## config.mk

```make
export PLATFORM = ihp-sg13g2
export DESIGN_NAME = alu_issue_stage
export DESIGN_NICKNAME = d
export VERILOG_FILES = /design/src/rtl/alu_issue_stage.sv
export SDC_FILE = /design/constraint.sdc
export NUM_CORES = 1
export LEC_CHECK = 0
export BUFFER_PORTS_ARGS = -buffer_cell sg13g2_buf_2
export CAP_MARGIN = 25
export CORE_ASPECT_RATIO = 0.5
export CORE_MARGIN = 20
export CORE_UTILIZATION = 40
export CTS_CLUSTER_DIAMETER = 150
export DETAILED_ROUTE_END_ITERATION = 16
export SYNTH_ARGS = -nofsm -noshare
export SYNTH_HDL_FRONTEND = slang
export SYNTH_SLANG_ARGS = --single-unit
```

## constraint.sdc

```tcl
create_clock -name clk -period 1.3 [get_ports clk]
set_input_delay 0 -clock clk [delete_from_list [all_inputs] [get_ports clk]]
set_output_delay 0 -clock clk [all_outputs]
set_load 0.02 [all_outputs]
```

## src/rtl/alu_issue_stage.sv

```systemverilog
// Operand-fetch / writeback stage around a combinational ALU: owns the 16x16 register
// file, forwards the in-flight EX result, and reports each commit on a one-cycle strobe.
`ifndef ALU_MODE_LEN
`define ALU_MODE_LEN 5
`endif
`ifndef SHIFT_LEN
`define SHIFT_LEN 4
`endif
`ifndef REG_WORD_LEN
`define REG_WORD_LEN 16
`endif
`ifndef ALU_NOP
`define ALU_NOP    5'd0
`define ALU_ADD    5'd1
`define ALU_ADD_I  5'd2
`define ALU_IADD   5'd3
`define ALU_IADD_I 5'd4
`define ALU_SUB    5'd5
`define ALU_SUB_I  5'd6
`define ALU_MAC    5'd7
`define ALU_BEZ    5'd8
`define ALU_BNEZ   5'd9
`endif

module alu_issue_stage #(
  parameter int WORD = `REG_WORD_LEN,
  parameter int OPW  = `ALU_MODE_LEN,
  parameter int SHW  = `SHIFT_LEN,
  parameter int NREG = 16
) (
  input  logic            clk,
  input  logic            rst,
  input  logic            in_valid,
  output logic            in_ready,
  input  logic [OPW-1:0]  in_opcode,
  input  logic [SHW-1:0]  in_shift,
  input  logic [3:0]      in_rd,
  input  logic [3:0]      in_ra,
  input  logic [3:0]      in_rb,
  input  logic [3:0]      in_rc,
  input  logic [WORD-1:0] in_imm,
  input  logic            in_imm_en,
  input  logic            hold,
  output logic [OPW-1:0]  alu_opcode,
  output logic [SHW-1:0]  alu_shift,
  output logic [WORD-1:0] alu_a,
  output logic [WORD-1:0] alu_b,
  output logic [WORD-1:0] alu_c,
  input  logic [WORD-1:0] alu_y,
  output logic            res_valid,
  output logic [3:0]      res_rd,
  output logic [WORD-1:0] res_data,
  output logic            res_wen,
  output logic            res_branch,
  output logic            res_taken,
  input  logic [3:0]      dbg_addr,
  output logic [WORD-1:0] dbg_data
);

  logic [WORD-1:0] regs [NREG];

  logic            vld_p1;
  logic            wen_p1;
  logic [OPW-1:0]  op_p1;
  logic [SHW-1:0]  sh_p1;
  logic [3:0]      rd_p1;
  logic [WORD-1:0] a_p1, b_p1, c_p1;

  logic            issue, commit;
  logic [WORD-1:0] src_a, src_b, src_c;

  function automatic logic op_is_branch(input logic [OPW-1:0] op);
    return (op == OPW'(`ALU_BEZ)) || (op == OPW'(`ALU_BNEZ));
  endfunction

  function automatic logic op_writes(input logic [OPW-1:0] op);
    return !((op == OPW'(`ALU_NOP)) || op_is_branch(op));
  endfunction

  // R0 is hardwired zero; otherwise the EX result wins over the (not yet written) file.
  function automatic logic [WORD-1:0] pick_src(input logic [3:0] r, input logic [WORD-1:0] rf,
                                               input logic hit, input logic [WORD-1:0] fwd);
    if (r == 4'd0) return '0;
    if (hit) return fwd;
    return rf;
  endfunction

  assign in_ready = ~hold & ~rst;
  assign issue    = in_valid & in_ready;
  assign commit   = vld_p1 & ~hold;

  assign src_a = pick_src(in_ra, regs[in_ra], vld_p1 & wen_p1 & (rd_p1 == in_ra), alu_y);
  assign src_b = pick_src(in_rb, regs[in_rb], vld_p1 & wen_p1 & (rd_p1 == in_rb), alu_y);
  assign src_c = pick_src(in_rc, regs[in_rc], vld_p1 & wen_p1 & (rd_p1 == in_rc), alu_y);

  assign alu_opcode = op_p1;
  assign alu_shift  = sh_p1;
  assign alu_a      = a_p1;
  assign alu_b      = b_p1;
  assign alu_c      = c_p1;

  assign dbg_data = (dbg_addr == 4'd0) ? '0 : regs[dbg_addr];

  always_ff @(posedge clk) begin
    if (rst) begin
      for (int i = 0; i < NREG; i++) regs[i] <= '0;
      vld_p1     <= 1'b0;
      wen_p1     <= 1'b0;
      op_p1      <= '0;
      sh_p1      <= '0;
      rd_p1      <= '0;
      a_p1       <= '0;
      b_p1       <= '0;
      c_p1       <= '0;
      res_valid  <= 1'b0;
      res_rd     <= '0;
      res_data   <= '0;
      res_wen    <= 1'b0;
      res_branch <= 1'b0;
      res_taken  <= 1'b0;
    end else begin
      // writeback / commit boundary: EX result lands in the file and on res_*
      res_valid <= commit;
      if (commit) begin
        if (wen_p1 && rd_p1 != 4'd0) regs[rd_p1] <= alu_y;
        res_rd     <= rd_p1;
        res_data   <= alu_y;
        res_wen    <= wen_p1 & (rd_p1 != 4'd0);
        res_branch <= op_is_branch(op_p1);
        res_taken  <= op_is_branch(op_p1) & (alu_y == '0);
      end
      // issue boundary: operands fetched (with forwarding) into EX
      if (!hold) begin
        vld_p1 <= issue;
        if (issue) begin
          wen_p1 <= op_writes(in_opcode);
          op_p1  <= in_opcode;
          sh_p1  <= in_shift;
          rd_p1  <= in_rd;
          a_p1   <= src_a;
          b_p1   <= in_imm_en ? in_imm : src_b;
          c_p1   <= src_c;
        end
      end
    end
  end

endmodule

```

## Word level (Yosys, flattened, before mapping)

Memory sizes are Yosys's and may differ from the RTL's.
Index checks and enable logic that the tools add are counted.

| storage, ports and cells | value |
|---|---|
| bits in registers | 87 |
| latch bits | 0 |
| RAM bits | 256 |
| memory bits (read-only) | 0 |
| input port bits | 66 |
| output and inout port bits | 98 |
| word-level logic and storage cells | 79 |
| memories kept | 1 |

| cells by class | value |
|---|---|
| $add $sub $neg | 0 |
| multipliers | 0 |
| div/mod/pow operators | 0 |
| magnitude comparators | 0 |
| equality and inequality tests | 7 |
| shifts and indexed selects | 0 |
| mux-type cells | 32 |
| bitwise operators | 11 |
| reduce and logical (&&, ||, !) cells | 14 |

Memories:

| memory | words | width | rd ports | clocked after Yosys merged registers in | write ports | line | text |
|---|---|---|---|---|---|---|---|
| regs | 16 | 16 | 4 | 0 | 16 | 60 | `logic [WORD-1:0] regs [NREG];` |

Operators with widths:

| operator | count |
|---|---|
| 16-bit 2-to-1 mux | 15 |
| 5-bit by 4-bit equality test with 1-bit output, second input constant | 4 |
| 16-bit logical NOT | 1 |
| 4-bit logical NOT | 4 |
| 1-bit 2-to-1 mux | 16 |
| 16-bit OR reduction | 1 |
| 4-bit equality test | 3 |
| 1-bit bitwise AND | 9 |
| 5-bit logical NOT | 1 |
| 4-bit 2-to-1 mux | 1 |
| 4-bit nonzero test | 1 |
| 1-bit logical OR | 3 |
| 1-bit inverter | 2 |
| 2-bit AND reduction | 1 |
| 1-bit logical AND | 1 |
| 1-bit logical NOT | 1 |

## Depth between registers and ports, before layout

Gate-level depths: netlist of the first run.

| logic depth | value |
|---|---|
| word-level depth | 8 |
| depth in mapped cells | 10 |
| depth with buffers taken out | 5 |

## Worst setup path after synthesis of the first run

No wires, ideal clock.

| timing | value |
|---|---|
| kind | reg2reg |
| start | reg vld_p1 |
| end | mem regs[11][12] (netlist name) |
| library setup time | 0.127 ns |
| data arrival time | 1.033 ns |
| data required time | 1.173 ns |
| slack | 0.141 ns |
| stages on the path, launching flop included | 11 |
| buffers on the path | 5 |
| period minus slack after synthesis | 1.159 ns |
| cells stage by stage | dfrbpq_1 > buf_8 > nor2b_2 > buf_8 > and4_1 > buf_8 > nor2b_2 > buf_8 > buf_8 > nand2_1 > o21ai_1 |

RTL lines:

| what | line | text |
|---|---|---|
| from (decl) | 62 | `logic vld_p1;` |
| from (signal assigned) | 134 | `vld_p1 <= issue;` |
| to (decl) | 60 |  |

==> results of run 1 <==
[kinds of logic (layout without fill, tap and decap cells)]
family,after synthesis,count (layout),synth area share (%)
simple gates,828,828,16.60
buf+inv,533,769,13.26
compound gates,449,449,10.31
mux,383,383,23.20
flops,327,327,36.22
xor+xnor,12,12,0.3938
other cells,1,327,0.01641
[cell type report]
class / instances / area [sq um]
Fill cell: 6178 / 56940
Multi-Input combinational cell: 1672 / 22480
Sequential cell: 327 / 16030
Timing Repair Buffer: 696 / 7856
Clock buffer: 57 / 2586
Tie cell: 327 / 2373
Inverter: 15 / 85.28
Clock inverter: 1 / 5.443
[flip-flops by register name, indices dropped and copies added, names as in the netlist, 4 cells and up]
| signal | cells |
|---|---|
| rd_p1 | 4 |
| alu_shift | 4 |
| res_rd | 4 |
| alu_b | 16 |
| alu_a | 16 |
| regs | 240 |
| alu_c | 16 |
| alu_opcode | 5 |
| res_data | 16 |
[metal layers]
| metal | routed length (um) | up-vias |
|---|---|---|
| Metal1 | - | 9953 |
| Metal2 | 55720 | 9572 |
| Metal3 | 53990 | 833 |
| Metal4 | 6449 | 31 |
| Metal5 | 289 | - |
[power by group]
part           switching, mW  internal, mW  total (mW)
logic                   1.24          1.30        2.54
registers             0.0348          13.7        13.8
clock network           3.32          6.37        9.69
total                   4.59          21.4        26.0
[repair_timing]
action,in CTS,in global routing
hold buffers,48,0
cloned,0,0
setup buffers,6,13
hold endpoints to repair,49,0
endpoints found under the setup margin,90,246
gates resized for setup,12,48
pin swaps,8,19
[critical path, cell delays in order (launching register included)]
cell	delay [ns]
sg13g2_dfrbpq_2	0.21
sg13g2_nor2b_2	0.14
sg13g2_nand4_1	0.14
sg13g2_buf_2	0.14
sg13g2_nor3_2	0.17
sg13g2_buf_8	0.15
sg13g2_buf_16	0.08
sg13g2_nand2_2	0.05
sg13g2_o21ai_1	0.05
[synthesized netlist by cell type (2+ instances only)]
cell type	instances	area, sq um
sg13g2_a21o_1	18	228.6
sg13g2_a21oi_1	57	517.1
sg13g2_a221oi_1	62	899.9
sg13g2_a22oi_1	48	520.7
sg13g2_and2_1	33	299.4
sg13g2_and3_1	20	254.0
sg13g2_and4_1	9	130.6
sg13g2_buf_1	301	2185
sg13g2_buf_16	5	226.8
sg13g2_buf_2	70	635.0
sg13g2_buf_4	68	987.0
sg13g2_buf_8	74	1745
sg13g2_dfrbpq_1	327	16020
sg13g2_inv_1	13	70.76
sg13g2_inv_2	2	14.52
sg13g2_mux2_1	217	3937
sg13g2_mux4_1	166	6325
sg13g2_nand2_1	257	1865
sg13g2_nand2_2	20	217.7
sg13g2_nand2b_1	189	1715
sg13g2_nand3_1	43	390.1
sg13g2_nand3b_1	19	241.3
sg13g2_nand4_1	7	76.20
sg13g2_nor2_1	23	166.9
sg13g2_nor2_2	3	32.66
sg13g2_nor2b_1	133	1207
sg13g2_nor2b_2	2	25.40
sg13g2_nor3_1	47	426.4
sg13g2_nor3_2	4	65.32
sg13g2_nor4_1	9	97.98
sg13g2_o21ai_1	264	2395
sg13g2_or3_1	7	88.91
sg13g2_xnor2_1	4	58.06
sg13g2_xor2_1	8	116.1
[worst paths after layout]
kind,from,end,slack [ns],depth (start not counted)
setup / recovery,vld_p1,regs[14][10],0.02,8
hold / removal,alu_y[13],res_data[13],0.06,3
setup reg to reg,vld_p1,regs[14][10],0.02,8
hold reg to reg,alu_c[15],alu_c[15],0.28,2
[cell usage in the layout, fill, tap and decap left out, types with 13 or more instances in the layout]
cell type and instances:
sg13g2_nor3_1 38, sg13g2_nor2_1 19, sg13g2_inv_1 14, sg13g2_mux2_1 213, sg13g2_a221oi_1 62, sg13g2_buf_4 48, sg13g2_nor3_2 13, sg13g2_buf_8 82
sg13g2_buf_2 251, sg13g2_a21oi_1 57, sg13g2_and3_1 20, sg13g2_nand2_2 30, sg13g2_nand2_1 247, sg13g2_dlygate4sd3_1 47, sg13g2_nand3_1 43, sg13g2_and2_1 31
sg13g2_nor2b_1 132, sg13g2_buf_16 63, sg13g2_mux4_1 166, sg13g2_nand3b_1 19, sg13g2_dfrbpq_1 320, sg13g2_nand2b_1 189, sg13g2_a21o_1 17, sg13g2_a22oi_1 48
sg13g2_o21ai_1 264, sg13g2_buf_1 261, sg13g2_tiehi 327
==> Implementation_results.wiki, run 1 <==
{| class="wikitable"
! Metric !! Value
|-
| Clock Skew || between 0.01 and 0.015 ns
|-
| X dimension of the die || approximately 510 um
|-
| Syn-to-layout area delta || 16.23%
|-
| Dpl hpwl || roughly 91000 um
|-
| Initial antenna violation count || 1
|-
| Final total power || 25.99 mW
|-
| Metal2 capacity usage during global routing || 24.19%
|-
| Final Max Tran Viols || 0
|-
| Unrepaired setup endpoints after global routing || true
|-
| Startpoint type of the worst setup path || flip-flop
|-
| Clock tree from TritonCTS || done
|-
| Die Height || 275.1 um
|-
| Proportion of layout cells with a drive suffix above 1 || about 17%
|-
| Clock latency on the worst-skew pair || between 0.2 and 0.3 ns
|-
| Master cell of the clock root buffer || sg13g2_buf_16
|-
| Final worst path period share || between 90% and 100%
|-
| Post-synthesis instance total || ~2500
|-
| Post-synthesis instance area || roughly 0.044 sq mm
|-
| Core Area || approximately 0.11 sq mm
|-
| VDD IR max || around 0.014 V
|-
| Reported max-cap violation count || 0
|-
| Leakage power || 3905 nW
|-
| Number of max-fanout violations in the final report || 0
|-
| DRC violations left || 0
|-
| Grt ovf || 0
|-
| Post-Route WL || roughly 120000 um
|-
| Placed instance count || ~3000
|-
| Count of cell types in the netlist || 38
|-
| Die Footprint || between 0.1 and 0.15 sq mm
|-
| Initial core utilization || roughly 41%
|-
| Arrival time of the worst setup path || between 1 and 1.5 ns
|-
| Detail-routed via count per cell || approximately 6.6
|-
| Ant. Diodes || 0
|-
| Slew @ Worst Pin || about 0.47 ns
|-
| Final std cells w/o fill || 3095
|-
| Required time worst endpoint || roughly 1.5 ns
|-
| Num Clock Sinks || ~330
|-
| Metal4 track utilization from global routing || 0.2566%
|-
| Time the worst path needs with I/O delays and setup || 1.276 ns
|-
| Routed wirelength normalized by instance count || 37.62 um
|-
| Total track usage || 10.42%
|-
| Number of nets with antenna violations after detailed routing || 0
|-
| Total number of yosys warnings || 1
|-
| Wire length of the first global-routing pass || about 170000 um
|-
| CTS buffer count || 50
|-
| Row Count || 61
|-
| P per Cell Area || between 500 and 600 mW/mm^2
|-
| Final instance area || a little over 0.05 sq mm
|-
| Setup TNS || 0 ns
|-
| Pin count of the biggest net entering global routing || 9
|-
| Worst-case headroom to the max-slew limit || 81.32%
|-
| Endpoints failing hold || 0
|-
| Boundary pin count || between 150 and 200
|-
| Metal3 Usage GRT || between 10% and 20%
|-
| Placed cell area || about 0.048 sq mm
|-
| Port Buf Inserts || around 160
|-
| Final-layout worst hold slack || between 0.06 and 0.07 ns
|-
| Top Usage Layer GRT || Metal2
|-
| Tap Count || 0
|-
| Clock Pin Slew Worst Setup and Hold Paths || around 0.030 ns
|-
| Fmax || 783.7 MHz
|-
| Setup violation total in the final timing report || 0
|-
| Crit Path Max Fanout || 8
|-
| Vias in the first global route || 20280
|-
| H-Tree Level Count || 3
|-
| Top flip-flop cell by instance count after synthesis || sg13g2_dfrbpq_1
|-
| Weighted congestion at the end of routability-driven global placement || around 0.52
|-
| Final Worst Setup Slack || around 0.024 ns
|-
| Run status || complete, no violations
|-
| Hold Crit Class || in -> reg
|-
| Per-instance average area after synthesis || 17.46 sq um
|-
| First-pass iteration count of the detailed router || 5
|-
| Setup slack after placement || -0.2830 ns
|-
| Kind of critical path || reg -> reg
|-
| Fraction of the yosys area taken by sequential cells || approximately 36%
|-
| Overall via count from detail_route || 20390
|-
| Drt first-iter violations || about 1500
|-
| Crit. End Element || flip-flop
|-
| Layout Utilization || 47.45%
|-
| Net count reported at finish || between 3000 and 4000
|-
| #FFs+latches synth || 327
|-
| CTS max path bufs || 3
|}
Note: power is estimated with default switching activity, not from simulation.
==> run 2, diff against run 1 <==
--- a/config.mk
+++ b/config.mk
@@ -9,7 +9,7 @@
 export CAP_MARGIN = 25
 export CORE_ASPECT_RATIO = 0.5
 export CORE_MARGIN = 20
-export CORE_UTILIZATION = 40
+export CORE_UTILIZATION = 30
 export CTS_CLUSTER_DIAMETER = 150
 export DETAILED_ROUTE_END_ITERATION = 16
 export SYNTH_ARGS = -nofsm -noshare
==> constraint.sdc (replaced) <==
create_clock -name clk -period 1.3 [get_ports clk]
set_input_delay 0.325 -clock clk [delete_from_list [all_inputs] [get_ports clk]]
set_output_delay 0.325 -clock clk [all_outputs]
set_load 0.02 [all_outputs]
==> Implementation_results.wiki, run 2 (synthesis gave the netlist of run 1 again) <==
{| class="wikitable"
! Metric !! Value
|-
| P per Cell Area || ~480 mW/mm^2
|-
| DR WL Metal3 || between 50000 and 60000 um
|-
| Setup TNS || -3.305 ns
|-
| Power spent charging and discharging nets || approximately 4.6 mW
|-
| Combinational power share || around a tenth
|-
| Post-Route WL || 125600 um
|-
| Number of cells traversed by the worst hold path || 3
|-
| Metal2 capacity usage during global routing || approximately a fifth
|-
| Boundary pin count || ~160
|-
| Dpl hpwl || 101400 um
|-
| Required time worst endpoint || 0.98 ns
|-
| Total track usage || 8.634%
|-
| Reported max-cap violation count || 0
|-
| Crit. End Element || primary output
|-
| Filler instances || 8864
|-
| Core Area || 0.1457 sq mm
|-
| Kind of critical path || in -> out
|-
| Pin count of the biggest net entering global routing || 9
|-
| Die Height || between 300 and 400 um
|-
| Weighted congestion at the end of routability-driven global placement || around 0.54
|-
| Number of nets with antenna violations after detailed routing || 0
|-
| Endpoints failing hold || 0
|-
| Row Count || 71
|-
| Proportion of layout cells with a drive suffix above 1 || between 20% and 30%
|-
| Final worst path period share || 117.4%
|-
| Wire length of the first global-routing pass || around 180000 um
|-
| Port Buf Inserts || between 150 and 200
|-
| Die Footprint || ~0.18 sq mm
|-
| Ant. Diodes || 0
|-
| Portion of total power attributed to the clock network || around 37%
|-
| CTS max path bufs || 3
|-
| Arrival time of the worst setup path || about 1.2 ns
|-
| CTS buffer count || 50
|-
| Clock latency on the worst-skew pair || between 0.2 and 0.3 ns
|-
| Most common cell after layout, fill and taps aside || sg13g2_buf_1
|-
| WL Metal4 || 9733 um
|-
| Flip-flop count of the largest register, all copies and words added || between 200 and 250
|-
| Number of max-fanout violations in the final report || 0
|-
| Routed wirelength normalized by instance count || approximately 38 um
|-
| Reg with most FFs || regs
|-
| Seq pwr share || about 52%
|-
| Setup violation total in the final timing report || 20
|-
| Clock tree from TritonCTS || done
|-
| Run status || complete, but fails checks
|-
| Master cell of the clock root buffer || sg13g2_buf_16
|-
| Vias in the first global route || ~21000
|-
| Top Usage Layer GRT || Metal2
|-
| H-Tree Level Count || 3
|-
| Clock Skew || 0.01228 ns
|-
| Leakage power || a little over 6000 nW
|-
| Final Worst Setup Slack || -0.2264 ns
|-
| DRC violations left || 0
|-
| Fmax || 655.1 MHz
|-
| Internal power summed over all cells || 21.62 mW
|-
| Initial core utilization || a little under a third
|-
| Violated checks || negative setup slack
|-
| Startpoint type of the worst setup path || input pin
|-
| Placed instance count || 3187
|-
| Worst-case headroom to the max-slew limit || a little under nine tenths
|-
| Clock Pin Slew Worst Setup and Hold Paths || 0.03 ns
|-
| Detail-routed via count per cell || 6.602
|-
| Switching share of power || 17.65%
|-
| Slew @ Worst Pin || around 0.34 ns
|-
| First-pass iteration count of the detailed router || 5
|-
| Metal4 track utilization from global routing || 1.202%
|-
| Hold Crit Class || in -> reg
|-
| Tap Count || 0
|-
| Time the worst path needs with I/O delays and setup || approximately 1.5 ns
|-
| Final Max Tran Viols || 0
|-
| Drt first-iter violations || roughly 1700
|-
| Crit Path Max Fanout || 8
|-
| Final std cells w/o fill || about 3300
|-
| Register-to-Register Path Depth || 7
|-
| X dimension of the die || 583.0 um
|-
| Syn-to-layout area delta || 24.76%
|-
| Net count reported at finish || approximately 3300
|-
| Num Clock Sinks || around 330
|-
| VDD IR max || 0.03470 V
|-
| Commonest cells after routing, fill and taps aside || sg13g2_buf_1, sg13g2_tiehi, sg13g2_dfrbpq_1, sg13g2_o21ai_1, sg13g2_buf_2
|-
| Initial antenna violation count || 2
|-
| Overall via count from detail_route || between 20000 and 25000
|-
| Grt ovf || 0
|-
| Layout Utilization || between 30% and 40%
|-
| Unrepaired setup endpoints after global routing || true
|-
| Routed Metal2 length || about 60000 um
|-
| Metal3 Usage GRT || between 10% and 20%
|}
-- run 2: path summary, 6_finish.rpt --
check	end	from	slack, ns
setup / recovery	dbg_data[11]	dbg_addr[0]	-0.23
hold / removal	alu_shift[3]	in_shift[3]	0.20
setup reg to reg	regs[7][12]	rd_p1[2]	0.04
hold reg to reg	alu_c[15]	alu_c[15]	0.28
-- run 2: layer usage --
layer	part of all wire, %	vias up
Metal1	-	10350
Metal2	48	10160
Metal4	7.7	43
Metal5	0.38	-
Metal3	44	1085
-- run 2: stage by stage --
step | power [mW] | hold WS [ns] | area (sq um) | setup slack, ns
3_3_place_gp | 16.43 | 0.2792 | 50810 | -0.3950
6_report | 26.26 | 0.2017 | 55190 | -0.2264
5_1_grt | 26.77 | 0.1543 | 55190 | -0.3035
3_5_place_dp | 16.46 | 0.2817 | 50820 | -0.3933
2_1_floorplan | 15.58 | 0.3219 | 46930 | -0.04978
4_1_cts | 26.15 | 0.1603 | 54160 | -0.2367
-- run 2: layout make-up --
class | instances | area (sq um) | share of cell area [%]
Clock buffer | 57 | 2586 | 4.685
Clock inverter | 1 | 5.443 | 0.009863
Inverter | 15 | 87.09 | 0.1578
Multi-Input combinational cell | 1672 | 22590 | 40.94
Sequential cell | 327 | 16120 | 29.20
Tie cell | 327 | 2373 | 4.300
Timing Repair Buffer | 879 | 11430 | 20.71
-- run 2: worst max-delay path, cell delays in order --
cell	delay, ns
sg13g2_buf_16	0.06
sg13g2_buf_16	0.08
sg13g2_buf_16	0.08
sg13g2_buf_16	0.07
sg13g2_mux4_1	0.12
sg13g2_mux2_1	0.16
sg13g2_a21o_2	0.19
sg13g2_buf_8	0.10
-- run 2: power by group through the flow --
stage / logic, mW / clock network (mW) / registers (mW)
floorplan: 1.70 / 0 / 13.9
global placement: 2.56 / 0 / 13.9
detailed placement: 2.58 / 0 / 13.9
CTS: 2.68 / 9.70 / 13.8
global route: 2.92 / 10.1 / 13.8
finish: 2.80 / 9.69 / 13.8
-- run 2: what timing repair did --
action                                  CTS  global route
setup buffers                            11            24
pin swaps                                25            45
resized for setup                       103           126
hold buffers                              0             0
endpoints found under the setup margin  151           173
hold endpoints to repair                  0             0
==> run 3, diff against run 2 <==
--- a/config.mk
+++ b/config.mk
@@ -12,6 +12,7 @@
 export CORE_UTILIZATION = 30
 export CTS_CLUSTER_DIAMETER = 150
 export DETAILED_ROUTE_END_ITERATION = 16
+export PLACE_DENSITY = 0.45
 export SYNTH_ARGS = -nofsm -noshare
 export SYNTH_HDL_FRONTEND = slang
 export SYNTH_SLANG_ARGS = --single-unit
==> Implementation_results.wiki, run 3 (synthesis gave the netlist of run 1 again) <==
{| class="wikitable"
! Metric !! Value
|-
| Run status || complete, but fails checks
|-
| Violated checks || negative setup slack
|-
| Final worst path period share || 121.3%
|-
| Clock Pin Slew Worst Setup and Hold Paths || roughly 0.030 ns
|-
| Row Count || between 70 and 80
|-
| P per Cell Area || 472.7 mW/mm^2
|-
| Arrival time of the worst setup path || between 1 and 1.5 ns
|-
| Slew @ Worst Pin || 0.3150 ns
|-
| Routed Metal2 length || between 60000 and 70000 um
|-
| Internal power summed over all cells || 21.64 mW
|-
| Switching share of power || about 18%
|-
| Syn-to-layout area delta || 26.95%
|-
| Kind of critical path || in -> out
|-
| DRC violations left || 0
|-
| Path length in cells of the critical path || 7
|-
| Port Buf Inserts || roughly 160
|-
| Most common cell after layout, fill and taps aside || sg13g2_buf_1
|-
| Final std cells w/o fill || ~3400
|-
| Initial antenna violation count || 1
|-
| Boundary pin count || ~160
|-
| Final Worst Setup Slack || -0.2767 ns
|-
| Endpoints failing hold || 0
|-
| Final-layout worst hold slack || about 0.19 ns
|-
| Placed instance count || about 3300
|-
| Detail-routed via count per cell || between 6 and 7
|-
| Die Height || ~310 um
|-
| Seq pwr share || between 50% and 60%
|-
| Fmax || 634.2 MHz
|-
| Crit Path Max Fanout || 6
|-
| Reg with most FFs || regs
|-
| Weighted congestion at the end of routability-driven global placement || about 0.48
|-
| Master cell of the clock root buffer || sg13g2_buf_16
|-
| Reported max-cap violation count || 0
|-
| Number of cells traversed by the worst hold path || 3
|-
| Final instance area || approximately 0.056 sq mm
|-
| Initial core utilization || 30.36%
|-
| Combinational power share || between 10% and 20%
|-
| CTS max path bufs || 3
|-
| H-Tree Level Count || 3
|-
| Final total power || around 27 mW
|-
| Top Family by Delay on Critical Path || multiplexers
|-
| Number of nets with antenna violations after detailed routing || 0
|-
| Overall via count from detail_route || approximately 21000
|-
| Pin count of the biggest net entering global routing || 9
|-
| Drt first-iter violations || approximately 1100
|-
| Placed cell area || between 0.05 and 0.06 sq mm
|-
| Flip-flop count of the largest register, all copies and words added || 240
|-
| Unrepaired setup endpoints after global routing || true
|-
| WL Metal4 || 3601 um
|-
| Commonest cells after routing, fill and taps aside || sg13g2_buf_1, sg13g2_tiehi, sg13g2_buf_2, sg13g2_o21ai_1, sg13g2_nand2_1
|-
| Hold Crit Class || in -> reg
|-
| Routed wirelength normalized by instance count || 41.36 um
|-
| Setup violation total in the final timing report || 21
|-
| Dpl hpwl || roughly 110000 um
|-
| Required time worst endpoint || about 0.98 ns
|-
| Count of buffer and inverter cells on the critical path || 3
|-
| Final Max Tran Viols || 0
|-
| Clock Skew || 0.01271 ns
|-
| Clock latency on the worst-skew pair || slightly above 0.3 ns
|-
| Wire length of the first global-routing pass || 193300 um
|-
| Cell type of the slowest stage on the worst timing path || sg13g2_mux4_1
|-
| Num Clock Sinks || between 300 and 400
|-
| Proportion of layout cells with a drive suffix above 1 || between 20% and 30%
|-
| Startpoint type of the worst setup path || input pin
|-
| Setup slack after placement || -0.6445 ns
|-
| DR WL Metal3 || about 71000 um
|-
| Portion of total power attributed to the clock network || between 30% and 40%
|-
| Leakage power || 6001 nW
|-
| CTS buffer count || 50
|-
| Cells along the critical path || buf_16 -> buf_2 -> mux4_1 -> nor2b_1 -> nor3_2 -> a21o_1 -> buf_8
|-
| Setup TNS || -3.711 ns
|-
| Worst-case headroom to the max-slew limit || between 80% and 90%
|-
| VDD IR max || 0.01677 V
|-
| Filler instances || 9100
|-
| Register-to-Register Path Depth || 9
|-
| Vias in the first global route || between 20000 and 25000
|-
| Crit. End Element || primary output
|-
| Post-Route WL || ~140000 um
|-
| Largest stage delay, worst path || around 0.30 ns
|-
| Total track usage || 9.732%
|-
| Clock tree from TritonCTS || done
|-
| Tap Count || 0
|-
| X dimension of the die || 583.0 um
|-
| Core Area || about 0.15 sq mm
|-
| Number of max-fanout violations in the final report || 0
|-
| First-pass iteration count of the detailed router || 5
|-
| Die Footprint || 0.1816 sq mm
|-
| Layout Utilization || roughly 39%
|-
| Net count reported at finish || about 3400
|-
| Power spent charging and discharging nets || about 4.9 mW
|-
| Grt ovf || 0
|-
| Time the worst path needs with I/O delays and setup || 1.577 ns
|}
run 3: power groups by stage:
| stage | registers, mW | clock network, mW | logic, mW |
|---|---|---|---|
| after floorplan | 13.9 | 0 | 1.70 |
| after global placement | 13.9 | 0 | 2.67 |
| after detailed placement | 13.9 | 0 | 2.68 |
| after CTS | 13.8 | 9.96 | 2.76 |
| after global routing | 13.8 | 10.4 | 3.02 |
| final | 13.8 | 9.91 | 2.86 |
run 3: worst reg2reg max path, stage by stage (launching register included):
cell and delay [ns]:
sg13g2_dfrbpq_2 0.19, sg13g2_nand3b_1 0.14, sg13g2_nor4_2 0.17, sg13g2_buf_2 0.13
sg13g2_buf_8 0.08, sg13g2_and2_2 0.14, sg13g2_buf_16 0.11, sg13g2_buf_16 0.09
sg13g2_nand2_2 0.04, sg13g2_o21ai_1 0.05
run 3: metal layers:
metal | vias up | track usage (%) | part of all wire, %
Metal4 | 19 | 0.3329 | 2.6
Metal3 | 406 | 18.57 | 51
Metal5 | - | 0.1449 | 0.36
Metal2 | 9827 | 19.92 | 46
Metal1 | 10560 | - | -
run 3: layout make-up:
class                      count  area (sq um)  share of cell area, %
clock buffer                  57          2586                  4.604
timing repair buffer         974         12240                  21.79
multi-input combinational   1672         22650                  40.34
inverter                      15         85.28                 0.1519
clock inverter                 1         5.443               0.009693
antenna                        1         5.443               0.009693
tie                          327          2373                  4.226
sequential                   327         16210                  28.87
run 3: what timing repair did:
action | CTS | global route
resized for setup | 150 | 172
cloned | 0 | 0
setup endpoints to repair | 42 | 188
hold buffers | 0 | 0
pin swaps | 29 | 47
setup buffers | 25 | 43
run 3: final timing paths:
path	from	to	slack, ns
setup / recovery	dbg_addr[0]	dbg_data[10]	-0.28
hold / removal	in_shift[1]	alu_shift[1]	0.19
setup reg to reg	rd_p1[2]	regs[5][11]	0.03
hold reg to reg	alu_c[2]	alu_c[2]	0.29
